This design was run with a modified .lib file in place of the original IHP SG13G2 PDK's. Gate delays, capacitances and power were changed (see the excerpt below), so these are not the results of the original IHP SG13G2. The PDK's .lef, .gds and wire RC files are unchanged.

[config.mk]
export PLATFORM = ihp-sg13g2
export DESIGN_NAME = mem_stage_router
export DESIGN_NICKNAME = d
export VERILOG_FILES = /design/src/rtl/mem_stage_router.sv
export SDC_FILE = /design/constraint.sdc
export NUM_CORES = 1
export LEC_CHECK = 0
export ABC_CLOCK_PERIOD_IN_PS = 1400
export BUFFER_PORTS_ARGS = -buffer_cell sg13g2_buf_4
export CAP_MARGIN = 20
export CORE_ASPECT_RATIO = 1.1
export CORE_MARGIN = 18
export CORE_UTILIZATION = 45
export CTS_CLUSTER_SIZE = 7
export DETAILED_ROUTE_END_ITERATION = 7
export GPL_ROUTABILITY_DRIVEN = 1
export GPL_TIMING_DRIVEN = 0
export LIB_FILES = /design/modified/sg13g2_stdcell_typ_1p20V_25C.lib
export PLACE_DENSITY = 0.71
export SLEW_MARGIN = 25
export SYNTH_ARGS = -nofsm -noshare
export SYNTH_HDL_FRONTEND = slang
export SYNTH_SLANG_ARGS = --single-unit
[constraint.sdc]
create_clock -name clk -period 1.4 [get_ports clk]
set_input_delay 0 -clock clk [delete_from_list [all_inputs] [get_ports clk]]
set_output_delay 0 -clock clk [all_outputs]
set_load 0.02 [all_outputs]
[src/rtl/mem_stage_router.sv]
// Memory-stage front end: decodes load/store addresses onto one-hot target channels,
// stalls until the selected target responds or times out, and registers the MEM/WB result.
module mem_stage_router #(
    parameter int unsigned XLEN = 32,
    parameter int unsigned NUM_TGT = 4,
    parameter logic [NUM_TGT*XLEN-1:0] TGT_BASE = {32'h0000_0600, 32'h0000_0400, 32'h0000_0200, 32'h0000_0000},
    parameter logic [NUM_TGT*XLEN-1:0] TGT_MASK = {4{32'hFFFF_FE00}},
    parameter int unsigned TIMEOUT = 16,
    parameter int unsigned RD_W = 5
) (
    input  logic                    clk,
    input  logic                    reset,
    input  logic                    req_valid_i,
    input  logic                    req_we_i,
    input  logic [XLEN-1:0]         req_addr_i,
    input  logic [XLEN-1:0]         req_wdata_i,
    input  logic [XLEN/8-1:0]       req_be_i,
    input  logic [RD_W-1:0]         req_rd_i,
    output logic [NUM_TGT-1:0]      tgt_sel_o,
    output logic                    tgt_we_o,
    output logic [XLEN-1:0]         tgt_addr_o,
    output logic [XLEN-1:0]         tgt_wdata_o,
    output logic [XLEN/8-1:0]       tgt_be_o,
    input  logic [NUM_TGT-1:0]      tgt_rvalid_i,
    input  logic [NUM_TGT*XLEN-1:0] tgt_rdata_i,
    output logic                    stall_o,
    output logic                    wb_valid_o,
    output logic [RD_W-1:0]         wb_rd_o,
    output logic [XLEN-1:0]         wb_data_o,
    output logic                    err_o,
    output logic [XLEN-1:0]         err_addr_o
);

    localparam int unsigned CW = $clog2(TIMEOUT + 1);

    typedef enum logic {S_IDLE, S_WAIT} state_t;

    state_t              state, next;
    logic [CW-1:0]       cnt;
    logic [NUM_TGT-1:0]  lat_sel;
    logic                lat_we;
    logic [XLEN-1:0]     lat_addr;
    logic [XLEN-1:0]     lat_wdata;
    logic [XLEN/8-1:0]   lat_be;
    logic [RD_W-1:0]     lat_rd;

    logic [NUM_TGT-1:0]  hits;
    logic [NUM_TGT-1:0]  first_hit;
    logic                any_hit;
    logic [NUM_TGT-1:0]  cur_sel;
    logic                resp;
    logic                timeout;
    logic [XLEN-1:0]     rdata_mux;
    logic                done_ok;
    logic                done_err;
    logic                go_wait;

    // Isolating the lowest set bit gives lowest-index priority without an index encoder.
    always_comb begin
        hits = '0;
        for (int unsigned k = 0; k < NUM_TGT; k++) begin
            hits[k] = ((req_addr_i & TGT_MASK[k*XLEN +: XLEN]) == TGT_BASE[k*XLEN +: XLEN]);
        end
        first_hit = hits & (~hits + NUM_TGT'(1));
        any_hit   = |hits;
    end

    always_comb begin
        cur_sel = '0;
        if (state == S_WAIT) begin
            cur_sel = lat_sel;
        end else if (req_valid_i) begin
            cur_sel = first_hit;
        end
        resp    = |(tgt_rvalid_i & cur_sel);
        timeout = (state == S_WAIT) && (cnt == CW'(TIMEOUT - 1));
        rdata_mux = '0;
        for (int unsigned k = 0; k < NUM_TGT; k++) begin
            if (cur_sel[k]) begin
                rdata_mux = rdata_mux | tgt_rdata_i[k*XLEN +: XLEN];
            end
        end
        go_wait  = (state == S_IDLE) && req_valid_i && any_hit && !resp;
        done_ok  = resp;
        done_err = ((state == S_IDLE) && req_valid_i && !any_hit) ||
                   ((state == S_WAIT) && !resp && timeout);
    end

    always_ff @(posedge clk) begin
        if (reset) begin
            state <= S_IDLE;
        end else begin
            state <= next;
        end
    end

    always_comb begin
        next = state;
        case (state)
            S_IDLE: if (go_wait) next = S_WAIT;
            S_WAIT: if (resp || timeout) next = S_IDLE;
            default: next = S_IDLE;
        endcase
    end

    always_comb begin
        tgt_sel_o   = '0;
        tgt_we_o    = 1'b0;
        tgt_addr_o  = '0;
        tgt_wdata_o = '0;
        tgt_be_o    = '0;
        stall_o     = 1'b0;
        case (state)
            S_IDLE: begin
                if (req_valid_i && any_hit) begin
                    tgt_sel_o   = first_hit;
                    tgt_we_o    = req_we_i;
                    tgt_addr_o  = req_addr_i;
                    tgt_wdata_o = req_wdata_i;
                    tgt_be_o    = req_be_i;
                    stall_o     = !resp;
                end
            end
            S_WAIT: begin
                tgt_sel_o   = lat_sel;
                tgt_we_o    = lat_we;
                tgt_addr_o  = lat_addr;
                tgt_wdata_o = lat_wdata;
                tgt_be_o    = lat_be;
                stall_o     = !resp && !timeout;
            end
            default: ;
        endcase
    end

    // The accepting IDLE cycle counts as the first wait cycle, so total stall is TIMEOUT-1.
    always_ff @(posedge clk) begin
        if (reset) begin
            cnt        <= '0;
            lat_sel    <= '0;
            lat_we     <= 1'b0;
            lat_addr   <= '0;
            lat_wdata  <= '0;
            lat_be     <= '0;
            lat_rd     <= '0;
            wb_valid_o <= 1'b0;
            wb_rd_o    <= '0;
            wb_data_o  <= '0;
            err_o      <= 1'b0;
            err_addr_o <= '0;
        end else begin
            wb_valid_o <= done_ok || done_err;
            err_o      <= done_err;
            if (go_wait) begin
                cnt       <= CW'(1);
                lat_sel   <= first_hit;
                lat_we    <= req_we_i;
                lat_addr  <= req_addr_i;
                lat_wdata <= req_wdata_i;
                lat_be    <= req_be_i;
                lat_rd    <= req_rd_i;
            end else if (state == S_WAIT) begin
                cnt <= (resp || timeout) ? '0 : cnt + CW'(1);
            end
            if (done_ok) begin
                if ((state == S_WAIT) ? lat_we : req_we_i) begin
                    wb_rd_o   <= '0;
                    wb_data_o <= '0;
                end else begin
                    wb_rd_o   <= (state == S_WAIT) ? lat_rd : req_rd_i;
                    wb_data_o <= rdata_mux;
                end
            end else if (done_err) begin
                wb_rd_o    <= '0;
                wb_data_o  <= '0;
                err_addr_o <= (state == S_WAIT) ? lat_addr : req_addr_i;
            end
        end
    end

endmodule

[ihp-sg13g2_excerpts/config.mk]
# From ihp-sg13g2/config.mk (excerpt)
# The design's config.mk overrides what is set with ?=.
export DONT_USE_CELLS += \
sg13g2_lgcp_1 \
sg13g2_sighold \
sg13g2_slgcp_1 \
sg13g2_dfrbp_2
export IO_PLACER_V ?= Metal2
export IO_PLACER_H ?= Metal3
export MIN_ROUTING_LAYER    ?= Metal2
export MAX_ROUTING_LAYER    ?= Metal5
[ihp-sg13g2_excerpts/tech.lef]
# From ihp-sg13g2/lef/sg13g2_tech.lef (excerpt)
LAYER Metal1
  TYPE ROUTING ;
  DIRECTION HORIZONTAL ;
  PITCH 0.42 ;
  WIDTH 0.16 ;
END Metal1
LAYER Metal2
  TYPE ROUTING ;
  DIRECTION VERTICAL ;
  PITCH 0.48 ;
  WIDTH 0.20 ;
END Metal2
LAYER Metal3
  TYPE ROUTING ;
  DIRECTION HORIZONTAL ;
  PITCH 0.42 ;
  WIDTH 0.20 ;
END Metal3
LAYER Metal4
  TYPE ROUTING ;
  DIRECTION VERTICAL ;
  PITCH 0.48 ;
  WIDTH 0.20 ;
END Metal4
LAYER Metal5
  TYPE ROUTING ;
  DIRECTION HORIZONTAL ;
  PITCH 0.42 ;
  WIDTH 0.20 ;
END Metal5
# From ihp-sg13g2/lef/sg13g2_stdcell.lef (excerpt)
SITE CoreSite
  CLASS CORE ;
  SIZE 0.48 BY 3.78 ;
END CoreSite
[ihp-sg13g2_excerpts/setRC.tcl]
# From ihp-sg13g2/setRC.tcl (excerpt)
# kohm/um and pF/um, for estimates until the routed wires are extracted.
set_layer_rc -layer Metal2 -resistance 2.53519E-03 -capacitance 1.69121E-04
set_layer_rc -layer Metal3 -resistance 1.54329E-03 -capacitance 1.82832E-04
set_layer_rc -layer Metal4 -resistance 6.31424E-04 -capacitance 1.66454E-04
set_layer_rc -layer Metal5 -resistance 6.84051E-04 -capacitance 8.57431E-05
set_wire_rc -signal -resistance 2.07259E-03 -capacitance 1.73072E-04
set_wire_rc -clock -resistance 2.48603E-03 -capacitance 1.44812E-04
[ihp-sg13g2_excerpts/modified/cells.lib]
/* Modified .lib (not the original IHP SG13G2 values) */
/* Excerpt of the modified library that the flow read. Cells: for some kinds of gate, the type with
   the most instances after synthesis of the first run. Some cells of the worst setup path after
   synthesis of the first run are included. Delay tables are given for some arcs of that path, cut
   to the rows and columns near its slews and loads. Where several tables fit an arc's edges, the
   slowest sets its delay; tables that set no delay on this path are left out. Further tables are
   examples, with their first few index points only. Other cells, attributes and tables are omitted.
   */
/* /design/modified/sg13g2_stdcell_typ_1p20V_25C.lib (modified) */
library (sg13g2_stdcell_typ_1p20V_25C) {
  delay_model : table_lookup;
  capacitive_load_unit (1,pf);
  leakage_power_unit : "1pW";
  time_unit : "1ns";
  voltage_unit : "1V";
  input_threshold_pct_fall : 50;
  input_threshold_pct_rise : 50;
  nom_voltage : 1.2;
  output_threshold_pct_fall : 50;
  output_threshold_pct_rise : 50;
  slew_lower_threshold_pct_fall : 20;
  slew_lower_threshold_pct_rise : 20;
  slew_upper_threshold_pct_fall : 80;
  slew_upper_threshold_pct_rise : 80;
  power_lut_template (POWER_7x7ds1) {
    variable_1 : input_transition_time;
    variable_2 : total_output_net_capacitance;
  }
  lu_table_template (TIMING_DELAY_7x7ds1) {
    variable_1 : input_net_transition;
    variable_2 : total_output_net_capacitance;
  }
  power_lut_template (passive_POWER_7x1ds1) {
    variable_1 : input_transition_time;
  }
  cell (sg13g2_a22oi_1) {
    area : 10.8486;
    cell_leakage_power : 95.8169;
    pin (Y) {
      direction : "output";
      function : "!((A1*A2)+(B1*B2))";
      timing () {
        related_pin : "A2";
        timing_sense : negative_unate;
        timing_type : combinational;
        when : "(A1 * B1)";
        cell_fall (TIMING_DELAY_7x7ds1) {
          index_1 ("0.0186, 0.0966, 0.174");
          index_2 ("0.001, 0.0234");
          values ( \
            "0.0280617, 0.0831442", \
            "0.0455712, 0.104797", \
            "0.0574833, 0.12374" \
          );
        }
      }
      internal_power () {
        related_pin : "B2";
        rise_power (POWER_7x7ds1) {
          index_1 ("0.0186, 0.0966, 0.174");
          index_2 ("0.001, 0.0234, 0.039");
          values ( \
            "0.00312684, 0.0034221, 0.00340784", \
            "0.00280686, 0.00314887, 0.00322187", \
            "0.00287018, 0.00312542, 0.0031151" \
          );
        }
      }
    }
    pin (A1) {
      direction : "input";
      capacitance : 0.00332086;
      rise_capacitance : 0.00329621;
      fall_capacitance : 0.00334552;
    }
    pin (A2) {
      direction : "input";
      capacitance : 0.00331239;
      rise_capacitance : 0.00336735;
      fall_capacitance : 0.00325743;
    }
    pin (B1) {
      direction : "input";
      capacitance : 0.00325052;
      rise_capacitance : 0.0033973;
      fall_capacitance : 0.00310375;
    }
    pin (B2) {
      direction : "input";
      capacitance : 0.00322647;
      rise_capacitance : 0.00329431;
      fall_capacitance : 0.00315864;
    }
  }
  cell (sg13g2_and3_1) {
    area : 12.7008;
    pin (X) {
      direction : "output";
      function : "(A*B*C)";
      timing () {
        related_pin : "C";
        timing_sense : positive_unate;
        timing_type : combinational;
        cell_fall (TIMING_DELAY_7x7ds1) {
          index_1 ("0.0186, 0.0966");
          index_2 ("0.001, 0.0234, 0.039");
          values ( \
            "0.0476961, 0.0881875, 0.112585", \
            "0.0742426, 0.11523, 0.139722" \
          );
        }
      }
    }
    pin (A) {
      direction : "input";
      capacitance : 0.00235822;
      rise_capacitance : 0.0023516;
      fall_capacitance : 0.00236483;
    }
    pin (B) {
      direction : "input";
      capacitance : 0.0023384;
      rise_capacitance : 0.00237757;
      fall_capacitance : 0.00229923;
    }
    pin (C) {
      direction : "input";
      capacitance : 0.00234591;
      rise_capacitance : 0.00239625;
      fall_capacitance : 0.00229557;
    }
  }
  cell (sg13g2_and4_1) {
    area : 14.5152;
    cell_leakage_power : 109.374;
    pin (X) {
      direction : "output";
      function : "(A*B*C*D)";
    }
    pin (A) {
      direction : "input";
      capacitance : 0.00220389;
      rise_capacitance : 0.00219145;
      fall_capacitance : 0.00221632;
    }
    pin (B) {
      direction : "input";
      capacitance : 0.00232108;
      rise_capacitance : 0.00235314;
      fall_capacitance : 0.00228902;
    }
    pin (C) {
      direction : "input";
      capacitance : 0.00231681;
      rise_capacitance : 0.00235752;
      fall_capacitance : 0.00227609;
    }
    pin (D) {
      direction : "input";
      capacitance : 0.00232421;
      rise_capacitance : 0.0023737;
      fall_capacitance : 0.00227471;
    }
  }
  cell (sg13g2_buf_1) {
    area : 7.2576;
    cell_leakage_power : 70.6029;
    pin (X) {
      direction : "output";
      function : "A";
    }
    pin (A) {
      direction : "input";
      capacitance : 0.00205968;
      rise_capacitance : 0.00208638;
      fall_capacitance : 0.00203299;
    }
  }
  cell (sg13g2_buf_2) {
    area : 9.072;
    pin (X) {
      direction : "output";
      function : "A";
      timing () {
        related_pin : "A";
        timing_sense : positive_unate;
        timing_type : combinational;
        cell_rise (TIMING_DELAY_7x7ds1) {
          index_1 ("0.0186, 0.0966");
          index_2 ("0.001, 0.0468");
          values ( \
            "0.0364444, 0.0820313", \
            "0.0607805, 0.10707" \
          );
        }
      }
    }
    pin (A) {
      direction : "input";
      capacitance : 0.00238353;
      rise_capacitance : 0.00242333;
      fall_capacitance : 0.00234372;
    }
  }
  cell (sg13g2_dfrbpq_1) {
    area : 48.9888;
    cell_leakage_power : 428.833;
    pin (Q) {
      direction : "output";
      function : "IQ";
      timing () {
        related_pin : "CLK";
        timing_sense : non_unate;
        timing_type : rising_edge;
        cell_fall (TIMING_DELAY_7x7ds1) {
          index_1 ("0.0186, 0.0966");
          index_2 ("0.001, 0.0234");
          values ( \
            "0.135771, 0.184024", \
            "0.168867, 0.217231" \
          );
        }
      }
    }
    pin (CLK) {
      direction : "input";
      capacitance : 0.0034344;
      rise_capacitance : 0.00368199;
      fall_capacitance : 0.00314555;
      internal_power () {
        rise_power (passive_POWER_7x1ds1) {
          index_1 ("0.0186, 0.0966");
          values ( \
            "0.00894791, 0.00863501" \
          );
        }
      }
    }
    pin (D) {
      direction : "input";
      capacitance : 0.00176033;
      rise_capacitance : 0.00174782;
      fall_capacitance : 0.00177285;
    }
    pin (RESET_B) {
      direction : "input";
      capacitance : 0.00630746;
      rise_capacitance : 0.00631977;
      fall_capacitance : 0.00629719;
    }
    ff (IQ,IQN) {
      clear : "RESET_B'";
      clocked_on : "CLK";
      next_state : "D";
    }
  }
  cell (sg13g2_inv_1) {
    area : 5.4432;
    cell_leakage_power : 59.853;
    pin (Y) {
      direction : "output";
      function : "!(A)";
      timing () {
        related_pin : "A";
        timing_sense : negative_unate;
        timing_type : combinational;
        cell_rise (TIMING_DELAY_7x7ds1) {
          index_1 ("0.0186, 0.0966, 0.174");
          index_2 ("0.001, 0.0234, 0.039");
          values ( \
            "0.0152179, 0.0628237, 0.0948214", \
            "0.0294767, 0.0942605, 0.127533", \
            "0.0365999, 0.119162, 0.156315" \
          );
        }
      }
    }
    pin (A) {
      direction : "input";
      capacitance : 0.00355564;
      rise_capacitance : 0.00361981;
      fall_capacitance : 0.00349148;
    }
  }
  cell (sg13g2_mux2_1) {
    area : 18.144;
    cell_leakage_power : 177.364;
    pin (X) {
      direction : "output";
      function : "(!S*A0)+(S*A1)";
      timing () {
        related_pin : "S";
        timing_sense : negative_unate;
        timing_type : combinational;
        when : "(A0 * !A1)";
        cell_rise (TIMING_DELAY_7x7ds1) {
          index_1 ("0.0186, 0.0966, 0.174");
          index_2 ("0.001, 0.0234, 0.039");
          values ( \
            "0.0751153, 0.120123, 0.148517", \
            "0.0967609, 0.141836, 0.170239", \
            "0.110222, 0.15528, 0.183632" \
          );
        }
      }
      internal_power () {
        related_pin : "S";
        rise_power (POWER_7x7ds1) {
          index_1 ("0.0186, 0.0966");
          index_2 ("0.001, 0.0234, 0.039");
          values ( \
            "0.0106198, 0.0110651, 0.0110973", \
            "0.010513, 0.0109357, 0.011004" \
          );
        }
      }
    }
    pin (A0) {
      direction : "input";
      capacitance : 0.00272494;
      rise_capacitance : 0.00276655;
      fall_capacitance : 0.00268332;
    }
    pin (A1) {
      direction : "input";
      capacitance : 0.00282692;
      rise_capacitance : 0.00286836;
      fall_capacitance : 0.00278547;
    }
    pin (S) {
      direction : "input";
      capacitance : 0.0049493;
      rise_capacitance : 0.00499466;
      fall_capacitance : 0.00490395;
    }
  }
  cell (sg13g2_nand2_1) {
    area : 7.2576;
    cell_leakage_power : 68.2463;
    pin (Y) {
      direction : "output";
      function : "!(A*B)";
    }
    pin (A) {
      direction : "input";
      capacitance : 0.00300137;
      rise_capacitance : 0.00304475;
      fall_capacitance : 0.00295799;
    }
    pin (B) {
      direction : "input";
      capacitance : 0.00309724;
      rise_capacitance : 0.00321987;
      fall_capacitance : 0.00297461;
    }
  }
  cell (sg13g2_nand4_1) {
    area : 10.8864;
    pin (Y) {
      direction : "output";
      function : "!(A*B*C*D)";
      timing () {
        related_pin : "C";
        timing_sense : negative_unate;
        timing_type : combinational;
        cell_fall (TIMING_DELAY_7x7ds1) {
          index_1 ("0.0966, 0.174");
          index_2 ("0.001, 0.0234");
          values ( \
            "0.100646, 0.275618", \
            "0.117852, 0.300643" \
          );
        }
      }
    }
    pin (A) {
      direction : "input";
      capacitance : 0.00298587;
      rise_capacitance : 0.00301857;
      fall_capacitance : 0.00295316;
    }
    pin (B) {
      direction : "input";
      capacitance : 0.00313075;
      rise_capacitance : 0.00323126;
      fall_capacitance : 0.00303024;
    }
    pin (C) {
      direction : "input";
      capacitance : 0.00315023;
      rise_capacitance : 0.00326396;
      fall_capacitance : 0.00303651;
    }
    pin (D) {
      direction : "input";
      capacitance : 0.00311931;
      rise_capacitance : 0.00324612;
      fall_capacitance : 0.00299252;
    }
  }
  cell (sg13g2_nor2b_1) {
    area : 9.072;
    cell_leakage_power : 122.443;
    pin (Y) {
      direction : "output";
      function : "!(A+!B_N)";
      timing () {
        related_pin : "A";
        timing_sense : negative_unate;
        timing_type : combinational;
        cell_rise (TIMING_DELAY_7x7ds1) {
          index_1 ("0.0186, 0.0966");
          index_2 ("0.001, 0.0234");
          values ( \
            "0.0377945, 0.179854", \
            "0.0623319, 0.217595" \
          );
        }
      }
    }
    pin (A) {
      direction : "input";
      capacitance : 0.00254343;
      rise_capacitance : 0.00260772;
      fall_capacitance : 0.00247913;
    }
    pin (B_N) {
      direction : "input";
      capacitance : 0.00197136;
      rise_capacitance : 0.00199763;
      fall_capacitance : 0.00194509;
    }
  }
  cell (sg13g2_o21ai_1) {
    area : 9.072;
    cell_leakage_power : 126.64;
    pin (Y) {
      direction : "output";
      function : "!((A1+A2)*B1)";
      timing () {
        related_pin : "A2";
        timing_sense : negative_unate;
        timing_type : combinational;
        cell_rise (TIMING_DELAY_7x7ds1) {
          index_1 ("0.0966, 0.174, 0.3294");
          index_2 ("0.001, 0.0234");
          values ( \
            "0.0615282, 0.176394", \
            "0.0759794, 0.200757", \
            "0.0968282, 0.246044" \
          );
        }
      }
    }
    pin (A1) {
      direction : "input";
      capacitance : 0.0034727;
      rise_capacitance : 0.00356811;
      fall_capacitance : 0.00337729;
    }
    pin (A2) {
      direction : "input";
      capacitance : 0.00344082;
      rise_capacitance : 0.00363337;
      fall_capacitance : 0.00324827;
    }
    pin (B1) {
      direction : "input";
      capacitance : 0.00330592;
      rise_capacitance : 0.00339861;
      fall_capacitance : 0.00321323;
    }
  }
  cell (sg13g2_or2_1) {
    area : 9.072;
    cell_leakage_power : 144.768;
    pin (X) {
      direction : "output";
      function : "(A+B)";
      timing () {
        related_pin : "A";
        timing_sense : positive_unate;
        timing_type : combinational;
        cell_rise (TIMING_DELAY_7x7ds1) {
          index_1 ("0.0186, 0.0966");
          index_2 ("0.001, 0.0234, 0.039");
          values ( \
            "0.0620034, 0.134575, 0.182351", \
            "0.102883, 0.176031, 0.223865" \
          );
        }
      }
    }
    pin (A) {
      direction : "input";
      capacitance : 0.00261688;
      rise_capacitance : 0.00260686;
      fall_capacitance : 0.00262688;
    }
    pin (B) {
      direction : "input";
      capacitance : 0.00243495;
      rise_capacitance : 0.0024899;
      fall_capacitance : 0.00237999;
    }
  }
  cell (sg13g2_tiehi) {
    area : 7.2576;
    cell_leakage_power : 37.1623;
    pin (L_HI) {
      direction : "output";
      function : "1";
    }
  }
}
Results with the modified .lib:
Yosys cells after proc, flatten, opt, wreduce, memory -nomap -nowiden
Index checks and enable logic that the tools add are counted.

$add $sub $neg: 2. Equality and inequality tests: 4. Mux-type cells: 33. Bitwise gates (word level): 8. Reduce and logical (&&, ||, !) cells: 22.

Operator list (count): $mux 32 (10); $pmux 32 s2 (2); $or 32x32->32 (3); $eq 23x2->1 const B (2); $logic_not 32->1 (1); $mux 5 (5); $eq 23x1->1 const B (1); $mux 4 (4); $pmux 4 s2 (2); $logic_and 1x1->1 (9); $and 4x4->4 (2); $reduce_or 4->1 (2); $mux 1 (7); $pmux 1 s2 (3); $add 5x1->5 const B (1); $eq 5x4->1 const B (1); $add 4x1->4 const B (1); $not 4->4 (1); $reduce_bool 2->1 (2); $logic_not 1->1 (3); $logic_or 1x1->1 (3); $not 1->1 (2); $reduce_and 2->1 (1); $reduce_or 2->1 (1).

Bits in registers: 155.

Logic depth before layout (Yosys ltp)
Gate-level depths: netlist of the first run.

Word-level depth: 15. Depth in mapped cells: 12. Gate-level depth less buffers: 6.

Worst setup path after synthesis of the first run
No wires, ideal clock.

Kind: reg-to-reg. From: register state. To: register lat_addr[10]. Library setup time: 0.101 ns. Arrival: 0.962 ns. Data required time: 1.299 ns. Setup slack: 0.337 ns. Cell stages (with the launch flop): 13. Path buffers: 6. Clock period less this slack: 1.063 ns. Cell sequence: dfrbpq_1 buf_1 nor2b_1 nand4_1 o21ai_1 buf_2 a22oi_1 buf_4 and3_1 buf_4 buf_8 buf_8 mux2_1.

Cells in the longest elaborated chain, start to end: 5.

RTL lines: from (decl) (line 38) `state_t state, next;`; from (signal assigned) (line 93) `state <= next;`; $mux 4 (line 70) `if (state == S_WAIT) begin`; $and 4x4->4 (line 75) `resp = |(tgt_rvalid_i & cur_sel);`; $reduce_or 4->1 (line 75); $logic_not 1->1 (line 83) `go_wait = (state == S_IDLE) && req_valid_i && any_hit && !resp;`; $logic_and 1x1->1 (*) (line 83); to (signal assigned) (line 158) `lat_addr <= req_addr_i;`; to (decl) (line 42) `logic [XLEN-1:0] lat_addr;`.

Mark *: on every way between the ends. The rest lies on a longest branch, timed or not. A chain may end at the register's enable or synchronous reset.

Worst setup path after layout of the first run
From: register state. To: register wb_data_o[27].

Cells in the longest elaborated chain, start to end: 10.

RTL lines: $mux 4 (line 70); $mux 32 (line 79) `if (cur_sel[k]) begin`; $or 32x32->32 (line 80) `rdata_mux = rdata_mux | tgt_rdata_i[k*XLEN +: XLEN];`; $mux 32 (line 79); $or 32x32->32 (line 80); $mux 32 (line 79); $or 32x32->32 (line 80); $mux 32 (line 79); $mux 32 (line 166) `if ((state == S_WAIT) ? lat_we : req_we_i) begin`; $mux 32 (line 165) `if (done_ok) begin`; to (signal assigned) (line 171) `wb_data_o <= rdata_mux;`; to (decl) (line 29) `output logic [XLEN-1:0] wb_data_o,`.

Parallel ways exist; a longest one is shown, timed or not.

The excerpt's cells in the synthesized netlist of the first run
Instances and area: dfrbpq_1 (count 155, area 7593.3 um2); a22oi_1 (count 116, area 1258.4 um2); nor2b_1 (count 113, area 1025.1 um2); inv_1 (count 97, area 528.0 um2); buf_1 (count 96, area 696.7 um2); nand2_1 (count 75, area 544.3 um2); mux2_1 (count 57, area 1034.2 um2); nand4_1 (count 47, area 511.7 um2); and4_1 (count 33, area 479.0 um2); buf_2 (count 25, area 226.8 um2); o21ai_1 (count 11, area 99.8 um2); and3_1 (count 5, area 63.5 um2); or2_1 (count 2, area 18.1 um2); tiehi (count 1, area 7.3 um2); types not in the excerpt (16) (count 320, area 3500.0 um2); total (count 1153, area 17586.2 um2).

Worst setup path after synthesis of the first run, arc by arc
No wires, ideal clock.

Kind: reg-to-reg. Clock arrival at the launching flip-flop: 0.0000 ns.

Arcs: dfrbpq_1 (pins CLK -> Q, edge in and out rise -> fall, slew at the input 0.0000 ns, load 0.0020 pF, arc delay 0.1301 ns, arrival at the output 0.1301 ns); buf_1 (pins A -> X, edge in and out fall -> fall, slew at the input 0.0154 ns, load 0.0110 pF, arc delay 0.0493 ns, arrival at the output 0.1794 ns); nor2b_1 (pins A -> Y, edge in and out fall -> rise, slew at the input 0.0282 ns, load 0.0164 pF, arc delay 0.1400 ns, arrival at the output 0.3194 ns); nand4_1 (pins C -> Y, edge in and out rise -> fall, slew at the input 0.1634 ns, load 0.0032 pF, arc delay 0.1337 ns, arrival at the output 0.4531 ns); o21ai_1 (pins A2 -> Y, edge in and out fall -> rise, slew at the input 0.1044 ns, load 0.0024 pF, arc delay 0.0703 ns, arrival at the output 0.5234 ns); buf_2 (pins A -> X, edge in and out rise -> rise, slew at the input 0.0515 ns, load 0.0231 pF, arc delay 0.0688 ns, arrival at the output 0.5923 ns); a22oi_1 (pins A2 -> Y, edge in and out rise -> fall, slew at the input 0.0382 ns, load 0.0032 pF, arc delay 0.0380 ns, arrival at the output 0.6303 ns); buf_4 (pins A -> X, edge in and out fall -> fall, slew at the input 0.0274 ns, load 0.0168 pF, arc delay 0.0505 ns, arrival at the output 0.6808 ns); and3_1 (pins C -> X, edge in and out fall -> fall, slew at the input 0.0183 ns, load 0.0032 pF, arc delay 0.0516 ns, arrival at the output 0.7324 ns); buf_4 (pins A -> X, edge in and out fall -> fall, slew at the input 0.0160 ns, load 0.0238 pF, arc delay 0.0500 ns, arrival at the output 0.7825 ns); buf_8 (pins A -> X, edge in and out fall -> fall, slew at the input 0.0214 ns, load 0.0350 pF, arc delay 0.0496 ns, arrival at the output 0.8321 ns); buf_8 (pins A -> X, edge in and out fall -> fall, slew at the input 0.0186 ns, load 0.0490 pF, arc delay 0.0520 ns, arrival at the output 0.8841 ns); mux2_1 (pins S -> X, edge in and out fall -> rise, slew at the input 0.0219 ns, load 0.0018 pF, arc delay 0.0775 ns, arrival at the output 0.9616 ns).

Arrival: 0.9616 ns. Data required time: 1.2986 ns. Setup slack: 0.3370 ns.

Results with the modified .lib:
==> results.toml, run 1 <==
[status]
status = "complete, but fails checks"
violations = "fanout limit"

[clock_tree]
numCtsBuffers = 49
clkTransAtPathRegs_ns = 0.02
cts_buffer_depth = 3
root_buffer = "buf_8"
cts.sinks = 155
cts_tree = "done"
clk_latency_ns = 0.23
htreeDepth = 5

[place]
hpwl_um = 48700
place.gp.congestion = 0.657
placedCellCount = 1773
dpl_cell_area_um2 = 24600
port_buffers = 350
dp_slack_ns = -0.228

[sta]
timing.slew.headroom_pct = 82.6
hold_viol_final = 0
fmax_ghz = 0.722
setup_viol = 0
fin_ws_ns = 0.0145
tightestPinTransition_ns = 0.435
drv_fanout = 1
min_period_ns = 1.39
fin_crit_sh_pct = 99.0
rsz0062_at_grt = "yes"
skew_ns = 0.0140
final_max_slew_viol_count = 0
fin_setup_tns_ns = 0
hold_slack_ns = 0.0230

[power]
ir_drop_mv = 12.5
clock_power_share_pct = 41.6
p_sw_share_pct = 21.4
p_switching_mw = 2.19
pwr-share-seq_pct = 48.4
p_int_mw = 8.08
leakagePower_nw = 577
combPwrFrac_pct = 10.1
power_density_nw_per_um2 = 350
power_mw = 10.3

[route]
drc = 0
wl_metal4_um = 8250
drt-total-wl_um = 70000
wl_metal2_um = 32700
wire_per_inst_um = 34.7
drtPass1Iterations = 5
via_per_inst = 6.29
dr_total_vias = 12700
antenna_left = 0
dr_wl_metal3_um = 28700
drtIter0Drc = 1097

[die]
taps = 0
ios = 354
start_util_pct = 45.8
die_y_um = 243
fp.coreArea_um2 = 38400
die_w_um = 225
die-area_um2 = 54600
num_rows = 54

[yosys]
yosysUniqueCellTypes = 30
synthCells = 1153
ys_seq_area_share_pct = 43.2
synth_warnings = 1
synth_ff_type = "dfrbpq_1"
ys_ff_latch = 155
syn_area_per_cell_um2 = 15.3
synth_area_um2 = 17600

[setup_path]
worstSetupEndpointType = "flip-flop"
worst-path-stages = 10
crit_arrival_ns = 1.51
reg2reg_depth = 10
crit_required_ns = 1.52
cpPeakStageDelay_ns = 0.26
crit_family = "buffers and inverters"
crit_path_start_kind = "flip-flop"
crit_fanout = 8
crit_path_top_delay_cell = "dlygate4sd3_1"
cpMostUsedCell = "buf_2"
path_class = "flip-flop to flip-flop"
crit_buf_inv = 4
crit_chain = "nor2b_2 -> nand4_1 -> o21ai_1 -> buf_2 -> buf_1 -> buf_2 -> a22oi_1 -> dlygate4sd3_1 -> a221oi_1 -> a21o_1"

[grt]
grt_max_degree = 17
grtUsageTotal_pct = 16.5
grt_pass1_wl_um = 99700
grt_overflow = 0
antenna_found_initial = 0
grt_pass1_vias = 12300

[run]
max-cap-violations = 0

[final_layout]
mostFrequentLayoutCells = "buf_4, buf_1, dlygate4sd3_1"
nNetsFinal = 2221
utilization_pct = 76.4
final_common_cell = "buf_4"
final_cells = 2015
drive_gt1_share_pct = 24.3
design_area_um2 = 29300
antennaDiodeCount = 0
syn2layout_area_growth_pct = 66.8

[min_path]
worstHoldPathType = "input port to flip-flop"
whs_path_depth = 5
[cell usage after synthesis, drive strengths merged, types with 11 or more instances]
cell / n / share of area, %
nand4: 47 / 2.9
nand2: 76 / 3.2
a21o: 68 / 4.9
nor3: 29 / 1.7
nand3: 74 / 3.8
buf: 134 / 6.5
nor2b: 113 / 5.8
dfrbpq: 155 / 43
a21oi: 74 / 3.8
and4: 33 / 2.7
o21ai: 11 / 0.57
a221oi: 33 / 2.7
mux2: 57 / 5.9
inv: 97 / 3.0
a22oi: 116 / 7.2
[registers in the layout, indices dropped and copies added, names as in the netlist]
name and flops:
cnt 5, lat_addr 32, lat_sel 4, lat_we 1
state 1, wb_rd_o 5, lat_be 4, err_o 1
err_addr_o 32, lat_wdata 32, wb_valid_o 1, wb_data_o 32
lat_rd 5
[worst reg2reg max path, delay by kind of cell (launching register included)]
| kind | cells | stage delay, ns |
|---|---|---|
| AOI/OAI and AO/OA | 4 | 0.28 |
| buffers and inverters | 4 | 0.59 |
| DFF | 1 | 0.17 |
| and+or+nand+nor | 2 | 0.25 |
[kinds of logic (layout without fill, tap and decap cells)]
family                 Yosys count  after routing  synth area share (%)
muxes                           57             57                  5.88
other                            1            155                0.0413
AOI/OAI and AO/OA              302            302                  19.2
DFF                            155            155                  43.2
buffers and inverters          231            939                  9.48
and+or+nand+nor                407            407                  22.2
[power by group through the flow]
stage               clock (mW)  sequential (mW)  combinational (mW)
finish                    4.27             4.97                1.03
global route              4.50             4.97                1.10
CTS                       4.27             4.97               0.961
detailed placement           0             4.99               0.746
global placement             0             4.99               0.706
floorplan                    0             5.01               0.274
[metal layers]
metal / up-vias / part of all wire, % / track usage [%]
Metal3: 889 / 41 / 23.4
Metal4: 42 / 12 / 3.76
Metal5: - / 0.45 / 0.157
Metal2: 5927 / 47 / 41.4
Metal1: 5817 / - / -
[worst paths after layout]
| check | slack (ns) | start | to |
|---|---|---|---|
| worst max-delay path | 0.01 | state | wb_data_o[27] |
| worst min register to register | 0.24 | wb_data_o[2] | wb_data_o[2] |
| worst max register to register | 0.01 | state | wb_data_o[27] |
| worst min-delay path | 0.02 | tgt_rvalid_i[1] | state |
[area by class of cell]
cell class	count	area, um^2
Fill cell	1599	9070
Timing Repair Buffer	655	9040
Multi-Input combinational cell	766	8370
Sequential cell	155	7600
Clock buffer	49	1500
Buffer	133	1150
Tie cell	155	1120
Inverter	97	530
Clock inverter	5	27.2
[what timing repair did]
action                     4_1_cts  5_1_grt
gates resized for setup          8       48
hold buffers                   174        6
hold endpoints to repair        90        3
setup endpoints to repair       68      115
pin swaps                        1       11
setup buffers                    0       11
(Power assumes the default switching activity.)
==> run 2: changes to the inputs <==
--- a/config.mk
+++ b/config.mk
@@ -7,7 +7,6 @@
 export LEC_CHECK = 0
 export ABC_CLOCK_PERIOD_IN_PS = 1400
 export BUFFER_PORTS_ARGS = -buffer_cell sg13g2_buf_4
-export CAP_MARGIN = 20
 export CORE_ASPECT_RATIO = 1.1
 export CORE_MARGIN = 18
 export CORE_UTILIZATION = 45
@@ -16,7 +15,7 @@
 export GPL_ROUTABILITY_DRIVEN = 1
 export GPL_TIMING_DRIVEN = 0
 export LIB_FILES = /design/modified/sg13g2_stdcell_typ_1p20V_25C.lib
-export PLACE_DENSITY = 0.71
+export PLACE_DENSITY_LB_ADDON = 0.08
 export SLEW_MARGIN = 25
 export SYNTH_ARGS = -nofsm -noshare
 export SYNTH_HDL_FRONTEND = slang
Results with the modified .lib:
==> run 2 against run 1 <==
The flow still finishes with violations (fanout limit). Via count down 1.5%. Wire length down 3.6%. Fmax is 2.6% higher. Combinational power barely moved. Register-to-register slack better by 0.03 ns. Clock skew is 0.00095 ns lower. Highest routed layer unchanged. Count of clock-buffer cells in the layout unchanged.
==> results.toml, run 2 (synthesized netlist as in run 1, its figures left out) <==
[sta]
fin_setup_tns_ns = 0
min_period_ns = 1.35
final_max_slew_viol_count = 0
hold_viol_final = 0
setup_viol = 0
drv_fanout = 1
skew_ns = 0.0130
hold_slack_ns = 0.0261
rsz0062_at_grt = "no"
tightestPinTransition_ns = 0.403
fmax_ghz = 0.740
fin_crit_sh_pct = 96.5
timing.slew.headroom_pct = 83.9

[setup_path]
crit_buf_inv = 4
crit_arrival_ns = 1.48
worstSetupEndpointType = "flip-flop"
crit_fanout = 8
crit_path_top_delay_cell = "dlygate4sd3_1"
crit_family = "buffers and inverters"
crit_chain = "nor2b_2 -> nand4_1 -> o21ai_1 -> buf_2 -> buf_1 -> buf_4 -> a22oi_1 -> dlygate4sd3_1 -> a221oi_1 -> a21o_1"
crit_required_ns = 1.53
cpPeakStageDelay_ns = 0.26
crit_path_start_kind = "flip-flop"
path_class = "flip-flop to flip-flop"

[power]
leakagePower_nw = 578
ir_drop_mv = 8.78
power_density_nw_per_um2 = 351

[die]
die_w_um = 225
die-area_um2 = 54600
ios = 354
die_y_um = 243
taps = 0
fp.coreArea_um2 = 38400
start_util_pct = 45.8
num_rows = 54

[clock_tree]
cts_tree = "done"
htreeDepth = 5
numCtsBuffers = 49
cts.sinks = 155
clk_latency_ns = 0.23
clkTransAtPathRegs_ns = 0.02
cts_buffer_depth = 3
root_buffer = "buf_8"

[final_layout]
design_area_um2 = 29300
final_common_cell = "buf_4"
antennaDiodeCount = 0
syn2layout_area_growth_pct = 66.4
mostFrequentLayoutCells = "buf_4, buf_1, dlygate4sd3_1"
drive_gt1_share_pct = 24.2
nNetsFinal = 2217

[status]
status = "complete, but fails checks"
violations = "fanout limit"

[route]
dr_total_vias = 12500
drtIter0Drc = 1128
drtPass1Iterations = 4
wire_per_inst_um = 33.5
drt-total-wl_um = 67400
antenna_left = 0
drc = 0
via_per_inst = 6.21

[min_path]
worstHoldPathType = "input port to flip-flop"

[place]
dpl_cell_area_um2 = 24600
port_buffers = 350
hpwl_um = 48100
place.gp.congestion = 0.626

[grt]
grt_overflow = 0
grt_pass1_vias = 12200
grt_pass1_wl_um = 97200
grtUsageTotal_pct = 16.0
antenna_found_initial = 0
grt_max_degree = 17

[run]
max-cap-violations = 0
run 2: layer usage:
metal,wire length (um),part of all wire [%],track usage [%],vias to the layer above
Metal4,7190,11,2.96,14
Metal5,75,0.11,0,-
Metal2,32900,49,41.2,5815
Metal1,-,-,-,5814
Metal3,27300,40,22.5,839
run 2: cell type report:
cell class	instances	area, um^2
inverters	97	528
multi-input cells	766	8360
clock buffers	49	1500
fillers	1596	9140
repair buffers	651	8990
plain buffers	133	1150
clock inverters	5	27.2
tie cells	155	1120
flip-flops and latches	155	7600
run 2: final timing paths:
check	from	end	slack, ns	cells after the start
worst max register to register	state	wb_data_o[16]	0.05	10
worst max-delay path	state	wb_data_o[16]	0.05	10
worst min register to register	cnt[4]	cnt[4]	0.23	2
worst min-delay path	tgt_rvalid_i[2]	state	0.03	5
run 2: what timing repair did:
| action | CTS | global route |
|---|---|---|
| endpoints found under the hold margin | 92 | 0 |
| setup endpoints to repair | 75 | 117 |
| hold buffers | 177 | 0 |
| gates resized for setup | 12 | 41 |
| pin swaps | 2 | 9 |
| setup buffers | 1 | 8 |
run 2: where the power goes:
group | total [mW] | internal, mW | switching, mW
clock | 4.26 | 2.61 | 1.64
sequential | 4.97 | 4.93 | 0.0354
combinational | 1.03 | 0.534 | 0.500
run 2: per-stage QoR:
stage,setup WS (ns),cells,utilization [%],total power [mW]
finish,0.0492,2011,76.2,10.3
detailed placement,-0.247,1773,64.1,5.74
CTS,0.000296,2005,75.8,10.2
floorplan,0.337,1307,-,5.29
global placement,0.0120,1657,61.9,5.70
global route,0.00148,2011,76.2,10.5
run 2: tightest hold or removal path: stages:
cell and delay, ns:
buf_4 0.05, a22oi_1 0.03, buf_2 0.05, nand2_1 0.05
nor4_1 0.04
